$ cat src/rtl/univ_sh_reg_if.sv
// Command/data bundle for univ_sh_reg: the requester drives the command side
// and the register drives the result and status side.
interface univ_sh_reg_if #(
  parameter int unsigned WIDTH = 8,
  parameter int unsigned AMT_W = 4
);
  logic             start;
  logic [2:0]       op;
  logic [AMT_W-1:0] amt;
  logic [WIDTH-1:0] din;
  logic             sin;
  logic [WIDTH-1:0] Q;
  logic             sout;
  logic             busy;
  logic             done;

  modport master (
    output start, op, amt, din, sin,
    input  Q, sout, busy, done
  );

  modport slave (
    input  start, op, amt, din, sin,
    output Q, sout, busy, done
  );
endinterface

$ cat src/rtl/univ_sh_reg.sv
// Universal shift register: parallel load plus shl/shr/rotl/rotr/asr, executed
// one bit per clock for a programmable step count, with busy/done signalling.
module univ_sh_reg #(
  parameter int unsigned WIDTH = 8,
  parameter int unsigned AMT_W = 4
) (
  input logic           clk,
  input logic           reset,
  univ_sh_reg_if.slave  bus
);

  localparam logic [2:0] OpLoad = 3'b000;
  localparam logic [2:0] OpShl  = 3'b001;
  localparam logic [2:0] OpShr  = 3'b010;
  localparam logic [2:0] OpRotl = 3'b011;
  localparam logic [2:0] OpRotr = 3'b100;
  localparam logic [2:0] OpAsr  = 3'b101;

  typedef enum logic {StIdle, StRun} state_e;

  state_e           r_state, w_state_d;
  logic [AMT_W-1:0] r_cnt, w_cnt_d;
  logic [2:0]       r_op, w_op_d;
  logic [WIDTH-1:0] r_q, w_q_d, w_step_q;
  logic             r_sout, w_sout_d, w_step_sout;
  logic             r_done, w_done_d;
  logic             w_is_shift;

  // Single-bit step of the latched operation; sin is taken live on each step.
  always_comb begin
    w_step_q    = r_q;
    w_step_sout = r_sout;
    case (r_op)
      OpShl: begin
        w_step_q    = {r_q[WIDTH-2:0], bus.sin};
        w_step_sout = r_q[WIDTH-1];
      end
      OpShr: begin
        w_step_q    = {bus.sin, r_q[WIDTH-1:1]};
        w_step_sout = r_q[0];
      end
      OpRotl: begin
        w_step_q    = {r_q[WIDTH-2:0], r_q[WIDTH-1]};
        w_step_sout = r_q[WIDTH-1];
      end
      OpRotr: begin
        w_step_q    = {r_q[0], r_q[WIDTH-1:1]};
        w_step_sout = r_q[0];
      end
      OpAsr: begin
        w_step_q    = {r_q[WIDTH-1], r_q[WIDTH-1:1]};
        w_step_sout = r_q[0];
      end
      default: ;
    endcase
  end

  assign w_is_shift = (bus.op >= OpShl) && (bus.op <= OpAsr);

  always_comb begin
    w_state_d = r_state;
    w_cnt_d   = r_cnt;
    w_op_d    = r_op;
    w_q_d     = r_q;
    w_sout_d  = r_sout;
    w_done_d  = 1'b0;
    unique case (r_state)
      StIdle: begin
        if (bus.start) begin
          w_op_d = bus.op;
          if (bus.op == OpLoad) begin
            w_q_d    = bus.din;
            w_done_d = 1'b1;
          end else if (w_is_shift && (bus.amt != '0)) begin
            w_cnt_d   = bus.amt;
            w_state_d = StRun;
          end else begin
            // Zero-step shift or reserved op completes immediately with no effect.
            w_done_d = 1'b1;
          end
        end
      end
      StRun: begin
        w_q_d    = w_step_q;
        w_sout_d = w_step_sout;
        w_cnt_d  = r_cnt - AMT_W'(1);
        if (r_cnt == AMT_W'(1)) begin
          w_state_d = StIdle;
          w_done_d  = 1'b1;
        end
      end
      default: w_state_d = StIdle;
    endcase
  end

  always_ff @(posedge clk) begin
    if (reset) begin
      r_state <= StIdle;
      r_cnt   <= '0;
      r_op    <= OpLoad;
      r_q     <= '0;
      r_sout  <= 1'b0;
      r_done  <= 1'b0;
    end else begin
      r_state <= w_state_d;
      r_cnt   <= w_cnt_d;
      r_op    <= w_op_d;
      r_q     <= w_q_d;
      r_sout  <= w_sout_d;
      r_done  <= w_done_d;
    end
  end

  assign bus.Q    = r_q;
  assign bus.sout = r_sout;
  assign bus.busy = (r_state == StRun);
  assign bus.done = r_done;

endmodule

$ cat src/flat_wrapper.sv
// flat-port wrapper written by rule: the top's interface ports become plain ports
module univ_sh_reg_flat 
#(
  parameter int unsigned WIDTH = 8,
  parameter int unsigned AMT_W = 4
)
  (clk, reset, bus_start, bus_op, bus_amt, bus_din, bus_sin, bus_Q, bus_sout, bus_busy, bus_done);
  univ_sh_reg_if #(.WIDTH(WIDTH), .AMT_W(AMT_W)) bus_i ();
  input logic clk;
  input logic reset;
  input wire logic [$bits(bus_i.start)-1:0] bus_start;
  input wire logic [$bits(bus_i.op)-1:0] bus_op;
  input wire logic [$bits(bus_i.amt)-1:0] bus_amt;
  input wire logic [$bits(bus_i.din)-1:0] bus_din;
  input wire logic [$bits(bus_i.sin)-1:0] bus_sin;
  output wire logic [$bits(bus_i.Q)-1:0] bus_Q;
  output wire logic [$bits(bus_i.sout)-1:0] bus_sout;
  output wire logic [$bits(bus_i.busy)-1:0] bus_busy;
  output wire logic [$bits(bus_i.done)-1:0] bus_done;
  assign bus_i.start = bus_start;
  assign bus_i.op = bus_op;
  assign bus_i.amt = bus_amt;
  assign bus_i.din = bus_din;
  assign bus_i.sin = bus_sin;
  assign bus_Q = bus_i.Q;
  assign bus_sout = bus_i.sout;
  assign bus_busy = bus_i.busy;
  assign bus_done = bus_i.done;
  univ_sh_reg #(.WIDTH(WIDTH), .AMT_W(AMT_W)) u_core (.clk(clk), .reset(reset), .bus(bus_i));
endmodule
$ cat config.mk
export PLATFORM = asap7
export DESIGN_NAME = univ_sh_reg_flat
export DESIGN_NICKNAME = d
export VERILOG_FILES = /design/src/rtl/univ_sh_reg_if.sv /design/src/rtl/univ_sh_reg.sv /design/src/flat_wrapper.sv
export SDC_FILE = /design/constraint.sdc
export NUM_CORES = 1
export LEC_CHECK = 0
export ABC_AREA = 1
export BUFFER_PORTS_ARGS = -buffer_cell BUFx2_ASAP7_75t_R
export CAP_MARGIN = 5
export CORE_MARGIN = 2
export CORE_UTILIZATION = 54
export CORNER = BC
export CTS_CLUSTER_SIZE = 16
export DETAILED_ROUTE_END_ITERATION = 10
export PLACE_DENSITY = 0.82
export SETUP_SLACK_MARGIN = 20.0
export SKIP_CTS_REPAIR_TIMING = 1
export SLEW_MARGIN = 20
export SYNTH_ARGS = -nofsm -noshare
export SYNTH_HDL_FRONTEND = slang
export SYNTH_SLANG_ARGS = --single-unit
$ cat constraint.sdc
# times in ps, capacitances in fF
create_clock -name clk -period 260 [get_ports clk]
set_clock_uncertainty 15 [all_clocks]
set_input_delay 13 -clock clk [delete_from_list [all_inputs] [get_ports clk]]
set_output_delay 13 -clock clk [all_outputs]
set_load 3 [all_outputs]
# ---- Yosys cells after proc, flatten, opt, wreduce, memory -nomap -nowiden
# Cells that the tools add are included.
dict set report word_totals {
  regBits 18
  input_bits 19
  output_inout_bits 11
  word_cells 55
}
dict set report classes {
  addsub 1
  n_lt_le_gt_ge 2
  n_eq_ne 13
  mux 19
  bitwise 1
  reduce_logical 12
}
# op n
set ops {}
lappend ops {{8-bit case mux with 5 select lines} 1}
lappend ops {{8-bit 2-to-1 mux} 2}
lappend ops {{8-bit case mux with 2 select lines} 1}
lappend ops {{4-bit 2-to-1 mux} 3}
lappend ops {{1-bit 2-to-1 mux} 8}
lappend ops {{4-bit case mux with 2 select lines} 1}
lappend ops {{3-bit by 2-bit equality test with 1-bit output (second input constant)} 2}
lappend ops {{3-bit equality test (second input constant)} 2}
lappend ops {{2-bit != test (second input constant)} 3}
lappend ops {{6-bit != test (second input constant)} 1}
lappend ops {{1-bit case mux with 2 select lines} 3}
lappend ops {{3-bit AND reduction} 2}
lappend ops {{5-bit != test (second input constant)} 1}
lappend ops {{4-bit by 1-bit equality test with 1-bit output (second input constant)} 1}
lappend ops {{2-bit by 1-bit != test with 1-bit output (second input constant)} 2}
lappend ops {{2-bit AND reduction} 2}
lappend ops {{4-bit AND reduction} 1}
lappend ops {{4-bit nonzero test} 1}
lappend ops {{4-bit by 1-bit subtractor with 4-bit output (second input constant)} 1}
lappend ops {{3-bit by 1-bit equality test with 1-bit output (second input constant)} 1}
lappend ops {{3-bit by 1-bit greater-or-equal comparator with 1-bit output (second input constant)} 1}
lappend ops {{3-bit <= comparator (second input constant)} 1}
lappend ops {{3-bit zero test} 1}
lappend ops {{3-bit OR reduction} 1}
lappend ops {{other kinds (4)} 5}

# ---- Logic depth before layout (Yosys ltp)
# Gate-level depths: netlist of the first run.
dict set report depth {
  word_depth 7
  ltp_mapped 7
  ltp_nobuf 6
}

# ---- Worst setup path after synthesis of the first run
# Ideal clock, no wire load.
dict set report synth_path {
  kind {reg2reg}
  start {register u_core.r_op[2]}
  end {register u_core.r_sout, in the netlist u_core.bus.sout}
  setup_time_ps 15.1
  t_arrival_ps 157.3
  required_time_ps 229.9
  slack_ps 72.6
  path_stages_with_launch 8
  path_buffers 1
  synth_period_minus_slack_ps 187.4
  path_cell_list {DFFHQNx1 -> INVx2 -> NOR2x1 -> BUFx6f -> NAND2x1 -> OA21x2 -> AOI21x1 -> OA21x2}
}
dict set report synth_via {
  elab_chain_len 4
  elab_cells_between_ends 10
  classes_between {eq/ne: 5; mux: 1; reduce/logical: 4}
}
# item line
set synth_lines {}
lappend synth_lines {{from (decl)} univ_sh_reg.sv:23} ;# logic [2:0] r_op, w_op_d;
lappend synth_lines {{from (signal assigned)} univ_sh_reg.sv:100} ;# r_op <= OpLoad;
lappend synth_lines {{from (signal assigned)} univ_sh_reg.sv:107} ;# r_op <= w_op_d;
lappend synth_lines {{3-bit by 2-bit equality test with 1-bit output, or another cell as far along} univ_sh_reg.sv:33} ;# case (r_op)
lappend synth_lines {{3-bit OR reduction (no line) or 2-bit OR reduction (tied branches)} --}
lappend synth_lines {{2-bit nonzero test (no line)} --}
lappend synth_lines {{2-bit AND reduction (no line)} --}
lappend synth_lines {{to (signal assigned)} univ_sh_reg.sv:109} ;# r_sout <= w_sout_d;
lappend synth_lines {{to (decl)} univ_sh_reg.sv:25} ;# logic r_sout, w_sout_d, w_step_sout;
# Parallel ways exist; a longest one is shown, timed or not.
# A chain may end at the register's enable or synchronous reset.

# ---- Worst setup path after layout of the first run
dict set report layout_path {
  start {register u_core.r_op[2]}
  end {register u_core.r_q[0], in the netlist u_core.bus.Q[0]}
}
dict set report layout_via {
  elab_chain_len 3
  elab_cells_between_ends 9
  classes_between {eq/ne: 6; mux: 2; reduce/logical: 1}
}
# item line
set layout_lines {}
lappend layout_lines {{3-bit equality test, or another cell as far along} univ_sh_reg.sv:33}
lappend layout_lines {{8-bit case mux with 5 select lines or 6-bit != test (tied branches)} --}
lappend layout_lines {{8-bit case mux with 2 select lines or 3-bit AND reduction (tied branches)} --}
lappend layout_lines {{to (signal assigned)} univ_sh_reg.sv:108} ;# r_q <= w_q_d;
lappend layout_lines {{to (decl)} univ_sh_reg.sv:24} ;# logic [WIDTH-1:0] r_q, w_q_d, w_step_q;
# Parallel ways exist; a longest one is shown, timed or not.

==> metrics.txt, run 1 <==
Yosys warning count 1; synthesized area per cell 0.117 um^2; die area 102 um^2; fin crit share 0.825; slowest CP cell DFFHQNx1; cell repeated most along the worst path OAI21x1; VDD IR max 3.46 mV; DRC viols 0; CTS root buf BUFx2; pin count of the biggest net entering global routing 17; CP bufs+invs 2; CP startpoint kind flop; first-pass GRT wire length 668 um; dpl cells 240; Synth Net Count 192; Via density 5.93; sequential area share after synthesis 0.260; top_reg_cell synth DFFHQNx1; hold_ws 0.105 ps; worst path arrival time 228 ps; CTS Buf Count 3; synthesized instance count 173; Place WS 46.5 ps; Initial Util 0.561; CP Class flop to flop; clock tree buffer depth 2; crit-path max FO 16; chip height 10.1 um; cell with the most instances after synthesis INVx1; detailed-route via count 1613; Reg area 5.25 um^2; H-tree depth 1; overall routing resource usage 0.0497; relative max-transition margin 0.658; worst skew pair latency 34 ps; share of cells above drive strength 1 0.377; Layout Nets 248; Post-Route WL 429 um; Fin Setup TNS 0 ps; vias in the first global route 1428; max-slew violations 0; worst setup margin 45.5 ps; core area 35.9 um^2; Yosys reg bits 18; Synth top cells by count INVx1, OAI21x1, NOR2x1; Netlist cell types 26; DR iter-0 viols 6; DR pass1 iterations 2; TritonCTS clock tree done; row count 22; CP Cell Sequence INVx2, NOR2x1, NAND2x1, OAI21x1, OAI21x1, AOI21x1, BUFx2; P per Cell Area 12700 nW/um^2; port buffer count 29; Final Wtd Congestion 0.495; Area contributors post-synth DFFHQNx1, OAI21x1, AOI21x1, NOR2x1, INVx1; final std cells w/o fill 272; die width 10.1 um; final setup fails 0; Maximum Capacitance Violations 0; wire per inst 1.58 um; dpl hpwl 328 um; asr flop ratio synth 0; Crit path max-delay family simple AND/OR/NAND/NOR gates; Critical Path RT 274 ps; CTS clk-pin slew, worst paths 25 ps; clock sinks 18; worst hold path class input port to flop; FMAX 4660 MHz; Worst Max-Slew Pin Slew 110 ps; Final ANT Viol Nets 0; CP Capture Type flop; post-synth top area cell DFFHQNx1; diode count 0; Leakage Power 14.4 nW; Period minus WS final 215 ps; Synth top area share 0.260; grt total ovfl 0; I/O pin cnt 30; area of the multi-input gates 12.7 um^2; RSZ-0062 raised after global routing no; Fillers 191; outcome finished, final reports clean; Max stage delay on crit path 58 ps; Final Hold Vio Count 0; Mapped Area 20.2 um^2; area grow syn2layout 25.2%
[cell type report]
class | instances | area share
Multi-Input combinational cell | 117 | 0.505
Timing Repair Buffer | 58 | 0.168
Sequential cell | 18 | 0.208
Inverter | 31 | 0.0554
Tap cell | 44 | 0.0508
Clock buffer | 4 | 0.0133
[sequential cells by signal, indices dropped and copies added (netlist names)]
register / cells
u_core.r_op: 3
u_core.bus.done: 1
u_core.bus.busy: 1
u_core.bus.Q: 8
u_core.r_cnt: 4
u_core.bus.sout: 1
[power breakdown]
group	internal, W	total [W]	switching (W)
combinational	0.0000549	0.000131	0.0000756
clock	0.0000249	0.0000602	0.0000353
sequential	0.000120	0.000131	0.0000114
total	0.000199	0.000322	0.000122
[stage by stage]
stage	util	total power, W	instance area, um^2
after floorplan	-	0.000237	20.2
after global placement	0.637	0.000253	22.9
after detailed placement	0.637	0.000255	22.9
after CTS	0.646	0.000311	23.2
after global routing	0.703	0.000332	25.3
final	0.703	0.000322	25.3
[final timing paths]
path / start / endpoint / slack [ps] / cells after the start
max: u_core.r_op[2] / u_core.bus.Q[0] / 45 / 7
min: bus_din[3] / u_core.bus.Q[3] / 0.1 / 6
max reg2reg: u_core.r_op[2] / u_core.bus.Q[0] / 45 / 7
min reg2reg: u_core.bus.sout / u_core.bus.sout / 33 / 2
[worst reg2reg max path: stages, from the launching register on]
cell	delay, ps
DFFHQNx1	58
INVx2	15
NOR2x1	52
NAND2x1	21
OAI21x1	14
OAI21x1	10
AOI21x1	9
BUFx2	14
[routing by layer]
| layer | global-route usage | up-vias | wire (um) |
|---|---|---|---|
| M2 | 0.103 | 862 | 157 |
| M4 | 0.0185 | 14 | 35 |
| M1 | - | 673 | - |
| M3 | 0.102 | 64 | 220 |
| M7 | 0 | - | 0 |
| M6 | 0 | 0 | 0 |
| M5 | 0.0170 | 0 | 16 |
[placed cells by master (no fill, tap or decap), types with 2 or more instances in the layout]
cell,n
AO21x1,9
AND2x2,6
BUFx2,60
NAND2x1,4
XNOR2x2,2
OA21x2,11
NAND2x2,2
AOI21x1,17
INVx1,29
OR3x1,6
NOR3x1,4
OAI21x1,23
NAND3x1,4
NOR2x1,22
DFFHQNx1,18
[logic make-up (layout without fill, tap and decap cells)]
| kind of cell | Yosys count | after routing | synth area share |
|---|---|---|---|
| buf+inv | 38 | 93 | 0.108 |
| simple gates | 52 | 52 | 0.265 |
| flops | 18 | 18 | 0.260 |
| compound gates | 62 | 62 | 0.342 |
| xor+xnor | 3 | 3 | 0.0246 |
No activity file was read; power rests on OpenSTA's default activity.
==> run 2, diff against run 1 <==
Settings changed: CORE_UTILIZATION 54 to 50, PLACE_DENSITY 0.82 to 0.8.
Clock period 260 ps to 195 ps, I/O delays scaled along.
==> metrics.txt, run 2 (synthesis results as in run 1) <==
outcome finished, violations left; failing checks negative hold slack; DR iter-0 viols 15 (+9); clock sinks 18 (unchanged); pin count of the biggest net entering global routing 17 (unchanged); worst skew pair latency 34 ps (about the same); Period minus WS final 175 ps (-39.4 ps); max FFs per register 8 (unchanged); DR pass1 iterations 3 (+1); core area 37.2 um^2 (+3.6%); area grow syn2layout 38.6%; Final Hold Vio Count 3 (+3); clock tree buffer depth 2 (unchanged); port buffer count 29 (unchanged); crit-path max FO 7 (-9); P per Cell Area 16800 nW/um^2 (+32%); M4 wire length 38 um (+8.6%); chip height 10.4 um (+2.4%); detailed-route via count 1765 (+9.4%); VDD IR max 5.10 mV (+48%); share of cells above drive strength 1 0.466 (+0.0892); Critical Path RT 206 ps (-68 ps); hold_ws -1.43 ps (-1.54 ps); relative max-transition margin 0.832 (+0.175); CTS clk-pin slew, worst paths 25 ps (about the same); Max stage delay on crit path 55 ps (-2 ps); M3 routed WL 245 um (+11%); Worst Max-Slew Pin Slew 53.7 ps (-55.8 ps); CP Capture Type flop; Via density 5.94 (+0.21%); die width 10.4 um (+2.4%); wire per inst 1.58 um (+0.12%); max-slew violations 0 (unchanged); I/O pin cnt 30 (unchanged); vias in the first global route 1477 (+3.4%); Maximum Capacitance Violations 0 (unchanged); Final ANT Viol Nets 0 (unchanged); fin crit share 0.898 (+0.0732); overall routing resource usage 0.0488 (-0.000950); M2 Wirelength 160 um (+1.9%); Post-Route WL 469 um (+9.3%); Initial Util 0.542 (-0.0194); CTS root buf BUFx2; CP Cell Sequence NAND2x2, OAI21x1, NOR2x1, NOR2x2, AO21x1, NOR2x1; dpl hpwl 350 um (+6.6%); RSZ-0062 raised after global routing yes; final setup fails 0 (unchanged); H-tree depth 1 (unchanged); die area 107 um^2 (+4.8%); most frequent cells in the layout BUFx2, INVx1, OAI21x1, BUFx3, NOR2x1; slowest CP cell DFFHQNx2; Layout Nets 273 (+10%); Fin Setup TNS 0 ps (unchanged); CP Class flop to flop; cell repeated most along the worst path NOR2x1; Leakage Power 17.2 nW (+19%); CTS Buf Count 3 (unchanged); DRC viols 0 (unchanged); Total Power 0.000469 W (+46%); CP startpoint kind flop; worst path arrival time 186 ps (-42 ps); first-pass GRT wire length 693 um (+3.7%); TritonCTS clock tree done; diode count 0 (unchanged); most common cell after layout, fill and taps aside BUFx2; worst hold path class input port to flop; row count 22 (unchanged); grt total ovfl 0 (unchanged); Final Wtd Congestion 0.519 (+4.8%); FMAX 5710 MHz (+22%)
-- run 2: critical path, delay by kind of cell, from the launching register on --
family             cells  cell delay (ps)
AOI/OAI and AO/OA      2               34
DFF                    1               55
and+or+nand+nor        4               61
-- run 2: worst paths after layout --
check                        from         endpoint  cells past startpoint  slack, ps
setup / recovery   u_core.r_op[1]  u_core.bus.Q[4]                      6         20
hold / removal         bus_din[2]  u_core.bus.Q[2]                      6         -1
setup reg to reg   u_core.r_op[1]  u_core.bus.Q[4]                      6         20
hold reg to reg   u_core.bus.sout  u_core.bus.sout                      2         34
-- run 2: area by class of cell --
type | instances | area [um^2]
well taps | 44 | 1.28
flip-flops and latches | 18 | 5.31
multi-input cells | 117 | 12.9
inverters | 31 | 1.41
clock buffers | 4 | 0.335
fillers | 192 | 9.26
repair buffers | 83 | 6.69
-- run 2: metal layers --
| layer | share of wire | GRT usage | up-vias |
|---|---|---|---|
| M7 | 0 | 0 | - |
| M1 | - | - | 723 |
| M4 | 0.081 | 0.0133 | 21 |
| M3 | 0.52 | 0.0999 | 95 |
| M6 | 0 | 0 | 0 |
| M2 | 0.34 | 0.100 | 926 |
| M5 | 0.055 | 0.0228 | 0 |
-- run 2: through the flow --
stage                     hold slack (ps)  instance area, um^2  setup slack [ps]  utilization  cells
after detailed placement             13.6                 23.4              3.63        0.629    244
after global placement               13.6                 23.4              9.07        0.629    244
final                               -1.43                 27.9              19.9        0.751    297
after global routing                0.180                 27.9              14.2        0.751    297
after floorplan                    -0.923                 20.3              18.2            -    173
after CTS                           -25.2                 23.8              5.74        0.638    248
-- run 2: report_power, final --
| group | internal [W] | switching [W] |
|---|---|---|
| Clock | 0.0000332 | 0.0000458 |
| Sequential | 0.000160 | 0.0000147 |
| Combinational | 0.000103 | 0.000112 |
| Total | 0.000297 | 0.000173 |
==> run 3, diff against run 2 <==
Settings changed: MAX_ROUTING_LAYER from default to M5, SETUP_SLACK_MARGIN 20.0 to default.
==> metrics.txt, run 3 (synthesis results as in run 1) <==
outcome finished, final reports clean; clock tree buffer depth 2 (unchanged); most common cell after layout, fill and taps aside BUFx2; portion of total power attributed to sequential cells 0.407 (+0.034); fin crit share 0.946 (+0.0474); detailed-route via count 1689 (-4.3%); M3 GRT Util 0.0909 (-0.00900); CTS root buf BUFx2; area grow syn2layout 31.6%; share of cells above drive strength 1 0.416 (-0.0508); diode count 0 (unchanged); CP startpoint kind flop; final setup fails 0 (unchanged); M2 Resource Use GR 0.102 (+0.00152); overall routing resource usage 0.0608 (+0.0120); crit-path max FO 7 (unchanged); Final ANT Viol Nets 0 (unchanged); Reg2Reg Launch Point u_core.r_op[1]; final core utilization 0.713 (-0.0380); die width 10.4 um (unchanged); P per Cell Area 16100 nW/um^2 (-4.1%); clock sinks 18 (unchanged); worst setup margin 10.6 ps (-9.24 ps); DRC viols 0 (unchanged); DR iter-0 viols 48 (+33); Critical Path RT 206 ps (about the same); hold path start bus_op[0]; relative max-transition margin 0.785 (-0.0471); switching part of the total power 0.378 (+0.0105); H-tree depth 1 (unchanged); first-pass GRT wire length 677 um (-2.3%); TritonCTS clock tree done; grt total ovfl 0 (unchanged); hold_ws 1.19 ps (+2.62 ps); DR pass1 iterations 2 (-1); pin count of the biggest net entering global routing 17 (unchanged); Sw Pwr 0.000162 W (-6.3%); Fin Setup TNS 0 ps (unchanged); row count 22 (unchanged); Period minus WS final 184 ps (+9.24 ps); Final Wtd Congestion 0.583 (+12%); Leakage Power 15.5 nW (-9.6%); Worst Max-Slew Pin Slew 68.8 ps (+15.1 ps); die area 107 um^2 (unchanged); Register-to-Register Path Depth 6 (unchanged); register-to-register setup slack 11 ps (-9 ps); core area 37.2 um^2 (unchanged); wire per inst 1.52 um (-4.0%); Via density 5.89 (-0.97%); M4 GRT Util 0.0166 (+0.00332); RSZ-0062 raised after global routing no; CP Capture Type flop; dpl hpwl 336 um (-4.1%); max FFs per register 8 (unchanged); I/O pin cnt 30 (unchanged); GRT busiest layer M2; CTS clk-pin slew, worst paths 23 ps (-2 ps); port buffer count 29 (unchanged); CTS Buf Count 3 (unchanged); Comb pwr share 0.444 (-0.015); Critical R2R Capture u_core.bus.Q[3]; worst path arrival time 195 ps (+9 ps); max-slew violations 0 (unchanged); most frequent cells in the layout BUFx2, INVx1, OAI21x1, NOR2x1, DFFHQNx1; Place WS 8.88 ps (+5.24 ps); vias in the first global route 1518 (+2.8%); Layout Nets 264 (-3.3%); Initial Util 0.542 (unchanged); Final Hold Vio Count 0 (-3); crit path from u_core.r_op[1]; Int Power 0.000266 W (-10%); Fillers 187 (-2.6%); Post-Route WL 435 um (-7.2%); FMAX 5420 MHz (-5.0%); Total Power 0.000428 W (-8.9%); CP Class flop to flop; worst skew pair latency 33 ps (about the same); worst hold path class input port to flop; chip height 10.4 um (unchanged); crit path to u_core.bus.Q[3]; Maximum Capacitance Violations 0 (unchanged); clock group share of total power 0.149 (-0.019); VDD IR max 4.67 mV (-8.4%)
[run 3: how the worst min path moves through the flow]
stage	to	slack (ps)	cells past startpoint
finish	u_core.r_op[0]	1	4
global route	u_core.r_op[0]	0.8	4
CTS	u_core.bus.Q[0]	-24	3
detailed placement	u_core.r_cnt[2]	14	3
global placement	u_core.bus.Q[0]	14	3
floorplan	u_core.r_cnt[2]	-0.9	2
[run 3: stage by stage]
step | cell area (um^2) | std cells
floorplan | 20.2 | 173
global placement | 23.7 | 248
detailed placement | 23.7 | 248
CTS | 23.9 | 251
global route | 26.5 | 287
finish | 26.5 | 287
[run 3: layout make-up]
type	instances	area (um^2)	share of cell area
timing repair buffer	74	5.64	0.213
clock buffer	3	0.219	0.00824
tap	44	1.28	0.0484
sequential	18	5.25	0.198
multi-input combinational	117	12.7	0.480
inverter	31	1.40	0.0527
[run 3: power groups by stage]
| stage | Combinational, W | Sequential, W | Clock, W |
|---|---|---|---|
| after global routing | 0.000198 | 0.000175 | 0.0000703 |
| final | 0.000190 | 0.000174 | 0.0000637 |
| after floorplan | 0.000140 | 0.000176 | 0 |
| after detailed placement | 0.000172 | 0.000179 | 0 |
| after CTS | 0.000173 | 0.000174 | 0.0000644 |
| after global placement | 0.000170 | 0.000179 | 0 |
[run 3: worst max-delay path, cell delays in order, from the launching register on]
cell      delay [ps]
DFFHQNx1          57
BUFx3             22
NOR2x1            13
NOR2x1            13
NOR2x1            23
AO21x1            23
NOR2x1             8
[run 3: per-layer routing]
layer	part of all wire	vias to the layer above	wire [um]
M2	0.39	893	170
M3	0.49	77	213
M1	-	703	-
M4	0.067	16	29
M5	0.048	0	21
M6	0	0	0
M7	0	-	0
